This run uses the ASAP7 PDK with modified .lib files. The gates' delay, capacitance and power values were changed, so the results differ from those of the original ASAP7. The other PDK files (.lef, .gds, wire RC) are unchanged.

==> src/rtl/speck_decrypt_core.sv <==
// ============================================================================
//  Module   : speck_decrypt_core
//  Brief    : Iterative SPECK128/128 decryptor, one round per clock with the
//             key schedule expanded forward then unwound alongside decryption.
//  Revision : 1.0
// ============================================================================
`default_nettype none

module speck_decrypt_core #(
    parameter int ROUNDS = 32
) (
    input  logic         clk,
    input  logic         rst,
    input  logic         signal_start,
    input  logic [127:0] key,
    input  logic [127:0] ciphertext,
    output logic [127:0] plaintext,
    output logic         finished,
    output logic         busy,
    output logic [3:0]   state_response
);

    typedef enum logic [3:0] {
        ST_IDLE    = 4'd0,
        ST_EXPAND  = 4'd1,
        ST_DECRYPT = 4'd2,
        ST_DONE    = 4'd3
    } state_t;

    localparam logic [4:0] C_LAST_EXPAND = 5'(ROUNDS - 2);

    function automatic logic [63:0] f_ror(input logic [63:0] v, input int n);
        return (v >> n) | (v << (64 - n));
    endfunction

    function automatic logic [63:0] f_rol(input logic [63:0] v, input int n);
        return (v << n) | (v >> (64 - n));
    endfunction

    state_t       r_state;
    logic [63:0]  r_k, r_l, r_x, r_y;
    logic [4:0]   r_i;
    logic [127:0] r_plaintext;
    logic         r_finished;
    logic         r_busy;

    logic [63:0]  w_l_fwd, w_k_fwd;
    logic [63:0]  w_y_inv, w_x_inv;
    logic [63:0]  w_k_inv, w_l_inv;
    logic [4:0]   w_i_dec;

    // Forward schedule step: produces k[i+1], l[i+1] from k[i], l[i].
    assign w_l_fwd = (r_k + f_ror(r_l, 8)) ^ {59'd0, r_i};
    assign w_k_fwd = f_rol(r_k, 3) ^ w_l_fwd;

    // Inverse round under k[i], and schedule rewound to k[i-1], l[i-1].
    assign w_y_inv = f_ror(r_x ^ r_y, 3);
    assign w_x_inv = f_rol((r_x ^ r_k) - w_y_inv, 8);
    assign w_i_dec = r_i - 5'd1;
    assign w_k_inv = f_ror(r_k ^ r_l, 3);
    assign w_l_inv = f_rol((r_l ^ {59'd0, w_i_dec}) - w_k_inv, 8);

    always_ff @(posedge clk) begin
        if (rst) begin
            r_state     <= ST_IDLE;
            r_k         <= '0;
            r_l         <= '0;
            r_x         <= '0;
            r_y         <= '0;
            r_i         <= '0;
            r_plaintext <= '0;
            r_finished  <= 1'b0;
            r_busy      <= 1'b0;
        end else begin
            r_finished <= 1'b0;
            case (r_state)
                ST_IDLE: begin
                    if (signal_start) begin
                        r_k     <= key[63:0];
                        r_l     <= key[127:64];
                        r_x     <= ciphertext[127:64];
                        r_y     <= ciphertext[63:0];
                        r_i     <= 5'd0;
                        r_state <= ST_EXPAND;
                        r_busy  <= 1'b1;
                    end
                end
                ST_EXPAND: begin
                    r_l <= w_l_fwd;
                    r_k <= w_k_fwd;
                    r_i <= r_i + 5'd1;
                    if (r_i == C_LAST_EXPAND) begin
                        r_state <= ST_DECRYPT;
                    end
                end
                ST_DECRYPT: begin
                    r_y <= w_y_inv;
                    r_x <= w_x_inv;
                    r_k <= w_k_inv;
                    r_l <= w_l_inv;
                    r_i <= w_i_dec;
                    if (r_i == 5'd0) begin
                        r_state <= ST_DONE;
                        r_busy  <= 1'b0;
                    end
                end
                ST_DONE: begin
                    r_plaintext <= {r_x, r_y};
                    r_finished  <= 1'b1;
                    r_state     <= ST_IDLE;
                end
                default: begin
                    r_state <= ST_IDLE;
                    r_busy  <= 1'b0;
                end
            endcase
        end
    end

    assign plaintext      = r_plaintext;
    assign finished       = r_finished;
    assign busy           = r_busy;
    assign state_response = r_state;

endmodule

`default_nettype wire
==> config.mk <==
export PLATFORM = asap7
export DESIGN_NAME = speck_decrypt_core
export DESIGN_NICKNAME = d
export VERILOG_FILES = /design/src/rtl/speck_decrypt_core.sv
export SDC_FILE = /design/constraint.sdc
export NUM_CORES = 2
export LEC_CHECK = 0
export BUFFER_PORTS_ARGS = -buffer_cell BUFx3_ASAP7_75t_R
export CORE_UTILIZATION = 50
export CORNER = TC
export CTS_BUF_LIST = BUFx2_ASAP7_75t_R BUFx4_ASAP7_75t_R BUFx8_ASAP7_75t_R
export DETAILED_ROUTE_END_ITERATION = 6
export PLACE_DENSITY = 0.73
export SETUP_SLACK_MARGIN = 10.0
export SLEW_MARGIN = 20
export SYNTH_ARGS = -nofsm -noshare
export SYNTH_HDL_FRONTEND = slang
export SYNTH_SLANG_ARGS = --single-unit
export TC_NLDM_LIB_FILES = /design/modified/asap7sc7p5t_AO_RVT_TT_nldm_211120.lib /design/modified/asap7sc7p5t_INVBUF_RVT_TT_nldm_220122.lib /design/modified/asap7sc7p5t_OA_RVT_TT_nldm_211120.lib /design/modified/asap7sc7p5t_SIMPLE_RVT_TT_nldm_211120.lib /design/modified/asap7sc7p5t_SEQ_RVT_TT_nldm_220123.lib
export TNS_END_PERCENT = 20
==> constraint.sdc <==
# times in ps, capacitances in fF
create_clock -name clk -period 430 [get_ports clk]
set_input_delay 64.5 -clock clk [delete_from_list [all_inputs] [get_ports clk]]
set_output_delay 64.5 -clock clk [all_outputs]
set_load 5 [all_outputs]
==> asap7_excerpts/config.mk <==
# Excerpt of asap7/config.mk
# The design's config.mk overrides what is set with ?=.
export DONT_USE_CELLS          = *x1p*_ASAP7* *xp*_ASAP7*
export DONT_USE_CELLS          += SDF* ICG*
export IO_PLACER_H             ?= M4
export IO_PLACER_V             ?= M5
export PLACE_DENSITY ?= 0.60
export MIN_ROUTING_LAYER       ?= M2
export MIN_CLK_ROUTING_LAYER   ?= M4
export MAX_ROUTING_LAYER       ?= M7
==> asap7_excerpts/tech.lef <==
# Excerpt of asap7/lef/asap7_tech_1x_201209.lef
LAYER M2
  TYPE ROUTING ;
  DIRECTION HORIZONTAL ;
  WIDTH 0.018 ;
  PITCH 0.045 0.036 ;
END M2
LAYER M3
  TYPE ROUTING ;
  DIRECTION VERTICAL ;
  PITCH 0.036 ;
  WIDTH 0.018 ;
END M3
LAYER M4
  TYPE ROUTING ;
  DIRECTION HORIZONTAL ;
  PITCH 0.048 ;
  WIDTH 0.024 ;
END M4
LAYER M5
  TYPE ROUTING ;
  DIRECTION VERTICAL ;
  PITCH 0.048 ;
  WIDTH 0.024 ;
END M5
LAYER M6
  TYPE ROUTING ;
  DIRECTION HORIZONTAL ;
  PITCH 0.064 ;
  WIDTH 0.032 ;
END M6
LAYER M7
  TYPE ROUTING ;
  DIRECTION VERTICAL ;
  PITCH 0.064 ;
  WIDTH 0.032 ;
  TYPE ROUTING ;
  DIRECTION VERTICAL ;
END M7
# Excerpt of asap7/lef/asap7sc7p5t_28_R_1x_220121a.lef
SITE asap7sc7p5t
  CLASS CORE ;
  SIZE 0.054 BY 0.270 ;
END asap7sc7p5t
==> asap7_excerpts/setRC.tcl <==
# Excerpt of asap7/setRC.tcl
# kohm/um and fF/um, for estimates until the routed wires are extracted.
set_layer_rc -layer M2 -resistance 4.62311E-02 -capacitance 1.84542E-01
set_layer_rc -layer M3 -resistance 3.63251E-02 -capacitance 1.53955E-01
set_layer_rc -layer M4 -resistance 2.03083E-02 -capacitance 1.89434E-01
set_layer_rc -layer M5 -resistance 1.93005E-02 -capacitance 1.71593E-01
set_layer_rc -layer M6 -resistance 1.18619E-02 -capacitance 1.76146E-01
set_layer_rc -layer M7 -resistance 1.25311E-02 -capacitance 1.47030E-01
set_wire_rc -signal -resistance 3.23151E-02 -capacitance 1.73323E-01
set_wire_rc -clock -resistance 5.13971E-02 -capacitance 1.44549E-01
==> asap7_excerpts/modified/cells.lib <==
/* modified .lib (not the original values) */
/* An excerpt, not the whole library; the values are the modified ones that the flow read. Cells:
   for some kinds of gate, the type with the most instances after synthesis. Some cells of the worst
   setup path after synthesis are included. Some of that path's arcs have their delay table, with
   only the index points near the path's slews and loads. Where several tables fit an arc's edges,
   the slowest sets its delay; tables that set no delay on this path are left out. The other tables
   are samples, cut to their first index points. All files have the units and conditions of the
   first. Everything else is left out. */
/* /design/modified/asap7sc7p5t_AO_RVT_TT_nldm_211120.lib (modified) */
library (asap7sc7p5t_AO_RVT_TT_nldm_211120) {
  delay_model : table_lookup;
  capacitive_load_unit (1,ff);
  leakage_power_unit : "1pW";
  time_unit : "1ps";
  voltage_unit : "1V";
  nom_voltage : 0.7;
  lu_table_template (delay_template_7x7_x1) {
    variable_1 : input_net_transition;
    variable_2 : total_output_net_capacitance;
  }
  cell (AO211x2_ASAP7_75t_R) {
    area : 0.23328;
    pin (Y) {
      direction : output;
      function : "(A1 * A2) + (B) + (C)";
      timing () {
        related_pin : "A1";
        timing_sense : positive_unate;
        timing_type : combinational;
        cell_rise (delay_template_7x7_x1) {
          index_1 ("20, 40, 80");
          index_2 ("1.44, 2.88");
          values ( \
            "15.7812, 17.7334", \
            "19.0136, 20.9491", \
            "23.9391, 25.9245" \
          );
        }
      }
    }
    pin (A1) {
      direction : input;
      capacitance : 1.09463;
      rise_capacitance : 1.07657;
      fall_capacitance : 1.09463;
    }
    pin (A2) {
      direction : input;
      capacitance : 1.03139;
      rise_capacitance : 1.0222;
      fall_capacitance : 1.03139;
    }
    pin (B) {
      direction : input;
      capacitance : 0.992362;
      rise_capacitance : 0.975788;
      fall_capacitance : 0.992362;
    }
    pin (C) {
      direction : input;
      capacitance : 1.04044;
      rise_capacitance : 1.04044;
      fall_capacitance : 1.03824;
    }
  }
  cell (AO21x1_ASAP7_75t_R) {
    area : 0.08748;
    leakage_power () {
      value : 319.106;
    }
    pin (Y) {
      direction : output;
      function : "(A1 * A2) + (B)";
    }
    pin (A1) {
      direction : input;
      capacitance : 0.67279;
      rise_capacitance : 0.67279;
      fall_capacitance : 0.66245;
    }
    pin (A2) {
      direction : input;
      capacitance : 0.689724;
      rise_capacitance : 0.689724;
      fall_capacitance : 0.689228;
    }
    pin (B) {
      direction : input;
      capacitance : 0.690592;
      rise_capacitance : 0.683057;
      fall_capacitance : 0.690592;
    }
  }
}
/* /design/modified/asap7sc7p5t_INVBUF_RVT_TT_nldm_220122.lib (modified) */
library (asap7sc7p5t_INVBUF_RVT_TT_nldm_211120) {
  lu_table_template (delay_template_7x7_x1) {
    variable_1 : input_net_transition;
    variable_2 : total_output_net_capacitance;
  }
  cell (BUFx2_ASAP7_75t_R) {
    area : 0.0729;
    leakage_power () {
      value : 237.381;
    }
    pin (Y) {
      direction : output;
      function : "A";
      timing () {
        related_pin : "A";
        timing_sense : positive_unate;
        timing_type : combinational;
        cell_fall (delay_template_7x7_x1) {
          index_1 ("10, 20");
          index_2 ("2.88, 5.76, 11.52");
          values ( \
            "18.3475, 22.5056, 30.1518", \
            "21.1871, 25.2922, 33.019" \
          );
        }
      }
    }
    pin (A) {
      direction : input;
      capacitance : 0.528936;
      rise_capacitance : 0.528936;
      fall_capacitance : 0.528888;
    }
  }
  cell (INVx1_ASAP7_75t_R) {
    area : 0.04374;
    leakage_power () {
      value : 92.5974;
    }
    pin (Y) {
      direction : output;
      function : "!A";
      timing () {
        related_pin : "A";
        timing_sense : negative_unate;
        timing_type : combinational;
        cell_rise (delay_template_7x7_x1) {
          index_1 ("5, 10, 20");
          index_2 ("2.88, 5.76, 11.52");
          values ( \
            "10.4356, 18.0737, 33.293", \
            "11.5996, 19.2545, 34.4658", \
            "14.1803, 21.7465, 36.878" \
          );
        }
      }
    }
    pin (A) {
      direction : input;
      capacitance : 0.526939;
      rise_capacitance : 0.526939;
      fall_capacitance : 0.5267;
    }
  }
}
/* /design/modified/asap7sc7p5t_OA_RVT_TT_nldm_211120.lib (modified) */
library (asap7sc7p5t_OA_RVT_TT_nldm_211120) {
  lu_table_template (delay_template_7x7_x1) {
    variable_1 : input_net_transition;
    variable_2 : total_output_net_capacitance;
  }
  power_lut_template (power_template_7x7_x1) {
    variable_1 : input_transition_time;
    variable_2 : total_output_net_capacitance;
  }
  cell (OA211x2_ASAP7_75t_R) {
    area : 0.11664;
    leakage_power () {
      value : 419.882;
    }
    pin (Y) {
      direction : output;
      function : "(A1 * B * C) + (A2 * B * C)";
      timing () {
        related_pin : "A2";
        timing_sense : positive_unate;
        timing_type : combinational;
        cell_fall (delay_template_7x7_x1) {
          index_1 ("5, 10, 20");
          index_2 ("2.88, 5.76");
          values ( \
            "19.5405, 23.0374", \
            "20.2651, 23.7549", \
            "21.8612, 25.3555" \
          );
        }
      }
      internal_power () {
        related_pin : "C";
        when : "(!A1 * A2 * B)";
        rise_power (power_template_7x7_x1) {
          index_1 ("5, 10, 20");
          index_2 ("1.44, 2.88");
          values ( \
            "0.260905, 0.269475", \
            "0.258172, 0.266935", \
            "0.256226, 0.264317" \
          );
        }
      }
    }
    pin (A1) {
      direction : input;
      capacitance : 0.483211;
      rise_capacitance : 0.478292;
      fall_capacitance : 0.483211;
    }
    pin (A2) {
      direction : input;
      capacitance : 0.511739;
      rise_capacitance : 0.511484;
      fall_capacitance : 0.511739;
    }
    pin (B) {
      direction : input;
      capacitance : 0.389874;
      rise_capacitance : 0.389874;
      fall_capacitance : 0.383674;
    }
    pin (C) {
      direction : input;
      capacitance : 0.400409;
      rise_capacitance : 0.400409;
      fall_capacitance : 0.391897;
    }
  }
}
/* /design/modified/asap7sc7p5t_SIMPLE_RVT_TT_nldm_211120.lib (modified) */
library (asap7sc7p5t_SIMPLE_RVT_TT_nldm_211120) {
  lu_table_template (delay_template_7x7_x1) {
    variable_1 : input_net_transition;
    variable_2 : total_output_net_capacitance;
  }
  power_lut_template (power_template_7x7_x1) {
    variable_1 : input_transition_time;
    variable_2 : total_output_net_capacitance;
  }
  cell (AND2x2_ASAP7_75t_R) {
    area : 0.08748;
    leakage_power () {
      value : 428.388;
    }
    pin (Y) {
      direction : output;
      function : "(A * B)";
      timing () {
        related_pin : "A";
        timing_sense : positive_unate;
        timing_type : combinational;
        cell_rise (delay_template_7x7_x1) {
          index_1 ("5, 10");
          index_2 ("1.44, 2.88, 5.76");
          values ( \
            "11.3805, 13.4791, 17.1251", \
            "12.0899, 14.1822, 17.8422" \
          );
        }
      }
    }
    pin (A) {
      direction : input;
      capacitance : 0.425327;
      rise_capacitance : 0.425327;
      fall_capacitance : 0.413691;
    }
    pin (B) {
      direction : input;
      capacitance : 0.463163;
      rise_capacitance : 0.462902;
      fall_capacitance : 0.463163;
    }
  }
  cell (MAJx2_ASAP7_75t_R) {
    area : 0.13122;
    leakage_power () {
      value : 255.633;
    }
    pin (Y) {
      direction : output;
      function : "(A * B) + (A * C) + (B * C)";
      timing () {
        related_pin : "C";
        timing_sense : positive_unate;
        timing_type : combinational;
        when : "(!A * B)";
        cell_fall (delay_template_7x7_x1) {
          index_1 ("5, 10, 20, 40, 80");
          index_2 ("1.44, 2.88");
          values ( \
            "22.7662, 25.7494", \
            "24.131, 27.1178", \
            "26.5491, 29.5367", \
            "30.9303, 33.9084", \
            "37.4985, 40.6145" \
          );
        }
      }
    }
    pin (A) {
      direction : input;
      capacitance : 0.633475;
      rise_capacitance : 0.633089;
      fall_capacitance : 0.633475;
    }
    pin (B) {
      direction : input;
      capacitance : 1.19537;
      rise_capacitance : 1.1859;
      fall_capacitance : 1.19537;
    }
    pin (C) {
      direction : input;
      capacitance : 1.01655;
      rise_capacitance : 1.01655;
      fall_capacitance : 1.01567;
    }
  }
  cell (NAND2x1_ASAP7_75t_R) {
    area : 0.08748;
    leakage_power () {
      value : 208.017;
    }
    pin (Y) {
      direction : output;
      function : "(!A) + (!B)";
      timing () {
        related_pin : "A";
        timing_sense : negative_unate;
        timing_type : combinational;
        cell_rise (delay_template_7x7_x1) {
          index_1 ("5, 10");
          index_2 ("0.72, 1.44");
          values ( \
            "6.22626, 8.00478", \
            "7.2555, 9.0924" \
          );
        }
      }
    }
    pin (A) {
      direction : input;
      capacitance : 1.20802;
      rise_capacitance : 1.20802;
      fall_capacitance : 1.16384;
    }
    pin (B) {
      direction : input;
      capacitance : 1.2082;
      rise_capacitance : 1.20639;
      fall_capacitance : 1.2082;
    }
  }
  cell (NOR2x1_ASAP7_75t_R) {
    area : 0.08748;
    leakage_power () {
      value : 187.924;
    }
    pin (Y) {
      direction : output;
      function : "(!A * !B)";
      timing () {
        related_pin : "A";
        timing_sense : negative_unate;
        timing_type : combinational;
        cell_rise (delay_template_7x7_x1) {
          index_1 ("5, 10, 20");
          index_2 ("0.72, 1.44");
          values ( \
            "7.02708, 9.15136", \
            "8.16553, 10.3066", \
            "9.97305, 12.3555" \
          );
        }
      }
    }
    pin (A) {
      direction : input;
      capacitance : 1.04141;
      rise_capacitance : 1.00229;
      fall_capacitance : 1.04141;
    }
    pin (B) {
      direction : input;
      capacitance : 1.05787;
      rise_capacitance : 1.05787;
      fall_capacitance : 1.0553;
    }
  }
  cell (OR2x2_ASAP7_75t_R) {
    area : 0.08748;
    leakage_power () {
      value : 367.956;
    }
    pin (Y) {
      direction : output;
      function : "(A) + (B)";
      timing () {
        related_pin : "A";
        timing_sense : positive_unate;
        timing_type : combinational;
        cell_rise (delay_template_7x7_x1) {
          index_1 ("5, 10");
          index_2 ("1.44, 2.88, 5.76");
          values ( \
            "10.2796, 12.154, 15.507", \
            "11.2597, 13.143, 16.4976" \
          );
        }
      }
    }
    pin (A) {
      direction : input;
      capacitance : 0.481381;
      rise_capacitance : 0.470685;
      fall_capacitance : 0.481381;
    }
    pin (B) {
      direction : input;
      capacitance : 0.494726;
      rise_capacitance : 0.494726;
      fall_capacitance : 0.493581;
    }
  }
  cell (TIELOx1_ASAP7_75t_R) {
    area : 0.04374;
    leakage_power () {
      value : 3.87408;
    }
    pin (L) {
      direction : output;
      function : "0";
    }
  }
  cell (XNOR2x1_ASAP7_75t_R) {
    area : 0.17496;
    pin (Y) {
      direction : output;
      function : "(A * B) + (!A * !B)";
      timing () {
        related_pin : "B";
        timing_sense : positive_unate;
        timing_type : combinational;
        when : "A";
        cell_rise (delay_template_7x7_x1) {
          index_1 ("5, 10");
          index_2 ("0.72, 1.44");
          values ( \
            "17.8165, 19.7299", \
            "18.8701, 20.7819" \
          );
        }
      }
    }
    pin (A) {
      direction : input;
      capacitance : 1.3828;
      rise_capacitance : 1.35259;
      fall_capacitance : 1.3828;
    }
    pin (B) {
      direction : input;
      capacitance : 1.37988;
      rise_capacitance : 1.36995;
      fall_capacitance : 1.37988;
    }
  }
  cell (XNOR2x2_ASAP7_75t_R) {
    area : 0.16038;
    leakage_power () {
      value : 328.786;
    }
    pin (Y) {
      direction : output;
      function : "(A * B) + (!A * !B)";
      internal_power () {
        related_pin : "B";
        when : "!A";
        rise_power (power_template_7x7_x1) {
          index_1 ("5, 10, 20");
          index_2 ("1.44, 2.88");
          values ( \
            "0.504382, 0.512455", \
            "0.500304, 0.508042", \
            "0.494299, 0.502037" \
          );
        }
      }
    }
    pin (A) {
      direction : input;
      capacitance : 0.885116;
      rise_capacitance : 0.881238;
      fall_capacitance : 0.885116;
    }
    pin (B) {
      direction : input;
      capacitance : 0.855717;
      rise_capacitance : 0.855717;
      fall_capacitance : 0.760551;
    }
  }
}
/* /design/modified/asap7sc7p5t_SEQ_RVT_TT_nldm_220123.lib (modified) */
library (asap7sc7p5t_SEQ_RVT_TT_nldm_220123) {
  lu_table_template (delay_template_7x7) {
    variable_1 : input_net_transition;
    variable_2 : total_output_net_capacitance;
  }
  power_lut_template (passive_power_template_7x1) {
    variable_1 : input_transition_time;
  }
  cell (DFFHQNx1_ASAP7_75t_R) {
    area : 0.2916;
    leakage_power () {
      value : 388.256;
    }
    pin (QN) {
      direction : output;
      function : "IQN";
      timing () {
        related_pin : "CLK";
        timing_sense : non_unate;
        timing_type : rising_edge;
        cell_fall (delay_template_7x7) {
          index_1 ("5, 10");
          index_2 ("0.72, 1.44, 2.88");
          values ( \
            "29.0538, 32.4026, 37.7247", \
            "30.1666, 33.5146, 38.8372" \
          );
        }
      }
    }
    pin (CLK) {
      direction : input;
      capacitance : 0.446252;
      rise_capacitance : 0.445999;
      fall_capacitance : 0.446252;
      internal_power () {
        when : "(!D * !QN)";
        fall_power (passive_power_template_7x1) {
          index_1 ("5, 10, 20");
          values ( \
            "0.56236, 0.558997, 0.553216" \
          );
        }
      }
    }
    pin (D) {
      direction : input;
      capacitance : 0.525293;
      rise_capacitance : 0.525293;
      fall_capacitance : 0.522364;
    }
    ff (IQN,IQNN) {
      clocked_on : "CLK";
      next_state : "!D";
    }
  }
}
# results with the modified .lib
Word-level counts from Yosys, hierarchy flattened
Cells that the tools add are included.
- ROM bits: 0
- RAM bits: 0
- memories kept: 0
- bits in registers: 395
- bits in latches: 0
- multiply operators: 0
- div/mod/pow operators: 0
- $add $sub $neg: 5
- bitwise gates (word level): 13
- multiplexer cells: 18
- equality and inequality tests: 7
- shift-type cells: 0
- $lt $le $gt $ge: 0
- reductions and logical operators: 9
- operators with widths (kind ; number):
    64-bit one-hot mux with 3 select lines ; 2
    64-bit 2-to-1 mux ; 4
    64-bit one-hot mux with 2 select lines ; 2
    64-bit bitwise XOR ; 4
    61-bit by 64-bit bitwise OR with 64-bit output ; 2
    64-bit by 8-bit bitwise OR with 64-bit output ; 2
    64-bit subtractor ; 2
    64-bit by 5-bit bitwise XOR with 64-bit output ; 2
    64-bit adder ; 1
    56-bit by 64-bit bitwise OR with 64-bit output ; 1
    64-bit by 3-bit bitwise OR with 64-bit output ; 1
    5-bit one-hot mux with 3 select lines ; 1
    4-bit 2-to-1 mux ; 3
    4-bit one-hot mux with 3 select lines ; 1
    4-bit by 2-bit equality test with 1-bit output, second input constant ; 2
    2-bit != test, second input constant ; 3
    3-bit AND reduction ; 2
    5-bit by 1-bit adder with 5-bit output, second input constant ; 1
    5-bit equality test, second input constant ; 1
    5-bit logical NOT ; 1
    5-bit 2-to-1 mux ; 1
    5-bit by 1-bit subtractor with 5-bit output, second input constant ; 1
    4-bit by 1-bit equality test with 1-bit output, second input constant ; 1
    4-bit logical NOT ; 1
    7 further kinds ; 10

Depth between registers and ports, before layout
- depth after elaboration: 5
- mapped depth: 14

Worst setup path after synthesis
Ideal clock, no wire load.
- path type: register to register
- start point: reg r_l[9]
- end point: reg r_k[56]
- cell stages (with the launch flop): 15
- setup slack: 114.1 ps
- clock period less this slack: 315.9 ps
- data required time: 416.9 ps
- arrival time: 302.7 ps
- library setup time: 13.1 ps
- buffers on the path: 1
- cells stage by stage: DFFHQNx1 -> BUFx2 -> INVx1 -> FAx1 -> MAJx2 -> MAJx2 -> OA221x2 -> OA21x2 -> OA221x2 -> OA211x2 -> OAI21x1 -> AO211x2 -> XNOR2x1 -> XNOR2x2 -> OAI22x1
- word-level cells in the longest chain between the ends: 5
- ends and longest elaborated chain (what ; RTL line ; text):
    start, declared ; 41 ; logic [63:0] r_k, r_l, r_x, r_y;
    start signal, assigned ; 80 ; r_l <= key[127:64];
    start signal, assigned ; 89 ; r_l <= w_l_fwd;
    start signal, assigned ; 100 ; r_l <= w_l_inv;
    56-bit by 64-bit bitwise OR with 64-bit output ; 33 ; return (v >> n) | (v << (64 - n));
    64-bit adder ; 53 ; assign w_l_fwd = (r_k + f_ror(r_l, 8)) ^ {59'd0, r_i};
    64-bit by 5-bit bitwise XOR with 64-bit output ; 53 ;
    64-bit bitwise XOR ; 54 ; assign w_k_fwd = f_rol(r_k, 3) ^ w_l_fwd;
    64-bit one-hot mux with 3 select lines ; 76 ; case (r_state)
    end signal, assigned ; 79 ; r_k <= key[63:0];
    end signal, assigned ; 90 ; r_k <= w_k_fwd;
    end signal, assigned ; 99 ; r_k <= w_k_inv;
    end, declared ; 41 ;
Every way passes these cells.
A chain may end at the register's enable or synchronous reset.

Worst setup path after layout
Ends and elaborated chain as after synthesis.

Cells and area after synthesis, for the excerpt's cell types
- instances and area (cell ; number ; area of all instances (um^2)):
    DFFHQNx1 ; 393 ; 114.599
    INVx1 ; 378 ; 16.534
    AO21x1 ; 360 ; 31.493
    AND2x2 ; 353 ; 30.880
    NAND2x1 ; 339 ; 29.656
    XNOR2x2 ; 310 ; 49.718
    OA211x2 ; 295 ; 34.409
    BUFx2 ; 270 ; 19.683
    MAJx2 ; 154 ; 20.208
    NOR2x1 ; 114 ; 9.973
    OR2x2 ; 109 ; 9.535
    XNOR2x1 ; 38 ; 6.648
    AO211x2 ; 4 ; 0.933
    TIELOx1 ; 1 ; 0.044
    other types (34) ; 1377 ; 180.296
    total ; 4495 ; 554.609

Slew, load and delay along the worst setup path after synthesis
Ideal clock, no wire load.
- path type: register to register
- clock arrival at the launching flip-flop: 0.0 ps
- arcs (cell ; timing arc ; edges ; input transition (ps) ; fanout ; load capacitance (fF) ; arc delay (ps)):
    DFFHQNx1 ; CLK->QN ; rise->fall ; 0.0 ; 1 ; 0.53 ; 27.1
    BUFx2 ; A->Y ; fall->fall ; 10.9 ; 8 ; 5.28 ; 22.1
    INVx1 ; A->Y ; fall->rise ; 17.4 ; 2 ; 3.00 ; 13.8
    FAx1 ; B->CON ; rise->fall ; 19.9 ; 2 ; 1.78 ; 22.4
    MAJx2 ; C->Y ; fall->fall ; 30.1 ; 1 ; 1.02 ; 27.9
    MAJx2 ; C->Y ; fall->fall ; 9.1 ; 3 ; 2.24 ; 25.6
    OA221x2 ; B1->Y ; fall->fall ; 12.6 ; 4 ; 2.75 ; 20.3
    OA21x2 ; A1->Y ; fall->fall ; 10.0 ; 3 ; 2.18 ; 14.8
    OA221x2 ; B2->Y ; fall->fall ; 7.6 ; 2 ; 1.27 ; 17.7
    OA211x2 ; A2->Y ; fall->fall ; 7.2 ; 5 ; 3.63 ; 20.8
    OAI21x1 ; A2->Y ; fall->rise ; 12.6 ; 5 ; 4.61 ; 15.2
    AO211x2 ; A1->Y ; rise->rise ; 25.8 ; 1 ; 1.37 ; 16.6
    XNOR2x1 ; B->Y ; rise->rise ; 6.5 ; 1 ; 0.86 ; 18.5
    XNOR2x2 ; B->Y ; rise->fall ; 17.5 ; 1 ; 1.19 ; 34.0
    OAI22x1 ; A2->Y ; fall->rise ; 10.3 ; 1 ; 0.53 ; 6.0
- arrival time: 302.7 ps
- data required time: 416.9 ps
- setup slack: 114.1 ps

# results with the modified .lib
==> flow_metrics.tcl <==
set metrics [dict create \
    outcome "finished clean" \
    m2_length_mm 5.89 \
    arrival_ps 403 \
    cts_tree "built" \
    initial_core_util_pct 50.2 \
    rows 123 \
    vias 44800 \
    swShare_pct 37.9 \
    leakagePower_nw 1090 \
    area_delta_synth_final_pct 6.69 \
    drive_gt1_share_pct 50.6 \
    wl_m4_mm 2.61 \
    seqPwrFrac_pct 22.8 \
    worstMarginPinSlew_ps 236 \
    yosysSeqAreaShare_pct 20.7 \
    rsz0062_at_grt "no" \
    synth_cell_type_count 48 \
    postRouteAntennaNets 0 \
    synth-seq-cells 393 \
    cts_root_buf "BUFx8" \
    slew_viol_final 0 \
    synthTopCellsByArea "DFFHQNx1, XNOR2x2, XOR2x2" \
    relSlewSlack_pct 26.1 \
    synth_compound_area_share_pct 29.3 \
    clock-sinks 393 \
    regToRegSetupSlack_ps 88 \
    reg2reg_depth 13 \
    yosysWarnings 1 \
    power.switching_w 0.00229 \
    crit_path_max_fanout 8 \
    r2r_start "r_l[9]" \
    crit_type "reg2reg" \
    fillerInstances 5928 \
    maxCapViolations 0 \
    synthCells 4495 \
    cp-start-kind "flip-flop" \
    final-setup-viol-count 0 \
    final_area_um2 592 \
    clk_latency_ps 75 \
    worstSetupEndpointType "flip-flop" \
    grt_overflow 0 \
    drtIter0Drc 1179 \
    cts_max_level 2 \
    grt_pass1_vias 38100 \
    crit_start "r_l[9]" \
    fp.coreArea_mm2 0.00110 \
    hold_buffers 0 \
    p_per_area_mw_per_mm2 10200 \
    hold_path.class "in2reg" \
    p_int_w 0.00376 \
    clock_skew_ps 6.58 \
    fin_nets 4919 \
    hpwl_mm 13.4 \
    hold_viol 0 \
    fin_crit_ps 342 \
    drt_first_pass_iters 5 \
    post_synth.cell_area_avg_um2 0.123 \
    numCtsBuffers 50 \
    max_freq_mhz 2930 \
    fin_ws_ps 88.2 \
    synthAdderAreaFrac_pct 3.83 \
    whs_ps 6.69 \
    numPortBuffers 390 \
    endpoint "r_k[56]" \
    netlist_area_um2 555 \
    wl_per_cell_um 3.42 \
    final.setup.tns_ps 0 \
    synth_top_area_share_pct 20.7 \
    register_area_um2 115 \
    grt_max_degree 117 \
    synth_comb_area_leader "compound AO/OA/AOI/OAI gates" \
    placed_cell_area_um2 577 \
    min_path_cells 3 \
    synth_top_area_cell "DFFHQNx1" \
    cts_resized 0 \
    clock_path_buffers 3 \
    fin_util_pct 53.6 \
    fp.dieH_um 35.3 \
    ios 393 \
    cp.required_ps 491 \
    synthFlopType "DFFHQNx1" \
    wl_mm 17.1 \
    track_usage_pct 15.8 \
    p_clk_share_pct 15.9 \
    yosys.area_share.simple_pct 19.5 \
    fp.dieW_um 35.3 \
    combPwrFrac_pct 61.3 \
    multi_input_area_um2 398 \
    grt_pass1_wl_mm 23.9 \
    gp_congestion 0.671 \
    vdd_drop_max_mv 3.83 \
    n_antenna_cell 0 \
    yosys.area_share.xor_xnor_pct 19.2 \
    drc 0 \
    post-cts-setup-buffer-count 0 \
    pre_cts_slack_ps 94.4 \
    routed_via_density 8.94 \
    r2r_end "r_k[56]" \
    period_share_pct 79.5 \
    clk_pin_slew_ps 13 \
    async_flop_share_pct 0 \
    routed-wl-m3_mm 8.02 \
    die-area_mm2 0.00125 \
]
[power groups by stage]
| stage | clock (W) | sequential (W) | combinational [W] |
|---|---|---|---|
| 6_report | 0.000960 | 0.00138 | 0.00371 |
| 5_1_grt | 0.00100 | 0.00138 | 0.00379 |
| 4_1_cts | 0.000958 | 0.00137 | 0.00366 |
| 3_5_place_dp | 0 | 0.00140 | 0.00365 |
| 3_3_place_gp | 0 | 0.00140 | 0.00364 |
| 2_1_floorplan | 0 | 0.00125 | 0.00336 |
[layout make-up]
class | instances | area share, %
clock inverters | 22 | 0.313
multi-input cells | 3399 | 67.2
inverters | 378 | 2.80
repair buffers | 433 | 6.66
clock buffers | 71 | 2.10
well taps | 308 | 1.52
flip-flops and latches | 393 | 19.4
tie cells | 2 | 0.0148
[how the worst min path moves through the flow]
stage               startpoint       to  slack, ps
CTS                    key[94]  r_l[30]          1
global route           key[94]  r_l[30]          3
finish                 key[94]  r_l[30]          7
global placement          busy     busy         41
floorplan                 busy     busy         39
detailed placement        busy     busy         42
[through the flow]
stage / power, W / cells
finish: 0.00605 / 5006
global route: 0.00617 / 5006
CTS: 0.00599 / 5005
floorplan: 0.00461 / 4496
detailed placement: 0.00505 / 4912
global placement: 0.00504 / 4912
[Yosys cell counts (6+ instances only)]
library cell,number
AND2x2,353
BUFx2,270
AOI21x1,71
BUFx4f,11
XNOR2x2,310
AND5x1,6
OA21x2,213
XNOR2x1,38
MAJx2,154
OA211x2,295
AOI22x1,7
OR4x1,26
BUFx6f,15
OR2x2,109
OR3x1,62
DFFHQNx1,393
OA221x2,6
AND4x1,75
AND4x2,6
NAND3x1,11
AO222x2,8
AO21x1,360
OA31x2,10
BUFx3,27
AOI221x1,9
INVx1,378
XOR2x1,13
NOR2x1,114
AO221x1,98
OA222x2,45
XOR2x2,297
NAND2x1,339
AO22x1,12
AO32x1,20
OAI21x1,103
AND3x1,88
AOI211x1,48
OAI22x1,30
OA22x2,40
[logic make-up after synthesis]
| group | after synthesis |
|---|---|
| other cells | 1 |
| fa+ha+maj | 160 |
| simple gates | 1198 |
| compound gates | 1383 |
| xor+xnor | 658 |
| buf+inv | 702 |
| flops | 393 |
[sequential cells by signal (all words and copies together), names as in the netlist]
signal and count:
r_k 64, r_y 64, r_x 64, plaintext 128, state_response 2, finished 1
r_i 5, busy 1, r_l 64
[per-layer routing]
metal  GRT usage, %  part of all wire (%)  vias up
M1                -                     -    15900
M2             36.2                    34    24500
M3             31.6                    47     3859
M4             5.75                    15      482
M5             3.42                   3.6       12
M6                0                 0.041        4
M7                0                0.0058        -
[worst max-delay path, stage by stage, from the launching register on]
cell and delay (ps):
DFFHQNx1 48, INVx1 19, FAx1 25, MAJx2 29, MAJx2 27, OA221x2 22, OA21x2 16, OA221x2 19
OA211x2 23, OAI21x1 18, AO211x2 18, XNOR2x1 19, XNOR2x2 35, OAI22x1 7
[cells in the final DEF (no fill, tap or decap), drive strengths merged]
cell type and n:
AND4 81, AND2 354, OA211 295, OA21 213, MAJ 157, AND3 88, OAI22 30, AOI221 9
OA31 10, AO32 20, NAND2 339, OR4 26, OR5 4, TIELO 2, NOR3 4, NAND3 11
OR3 62, AOI211 48, OR2 109, DFFHQN 393, AO22 12, OA222 45, OA221 6, INV 398
AO211 4, BUF 504, AND5 6, OA22 40, AO221 98, AO31 4, AOI21 71, AO222 8
AOI22 7, FA 3, AO21 360, CKINVDC 2, XOR2 310, XNOR2 348, NOR2 114, OAI21 103
No activity file was read; power rests on OpenSTA's default activity.
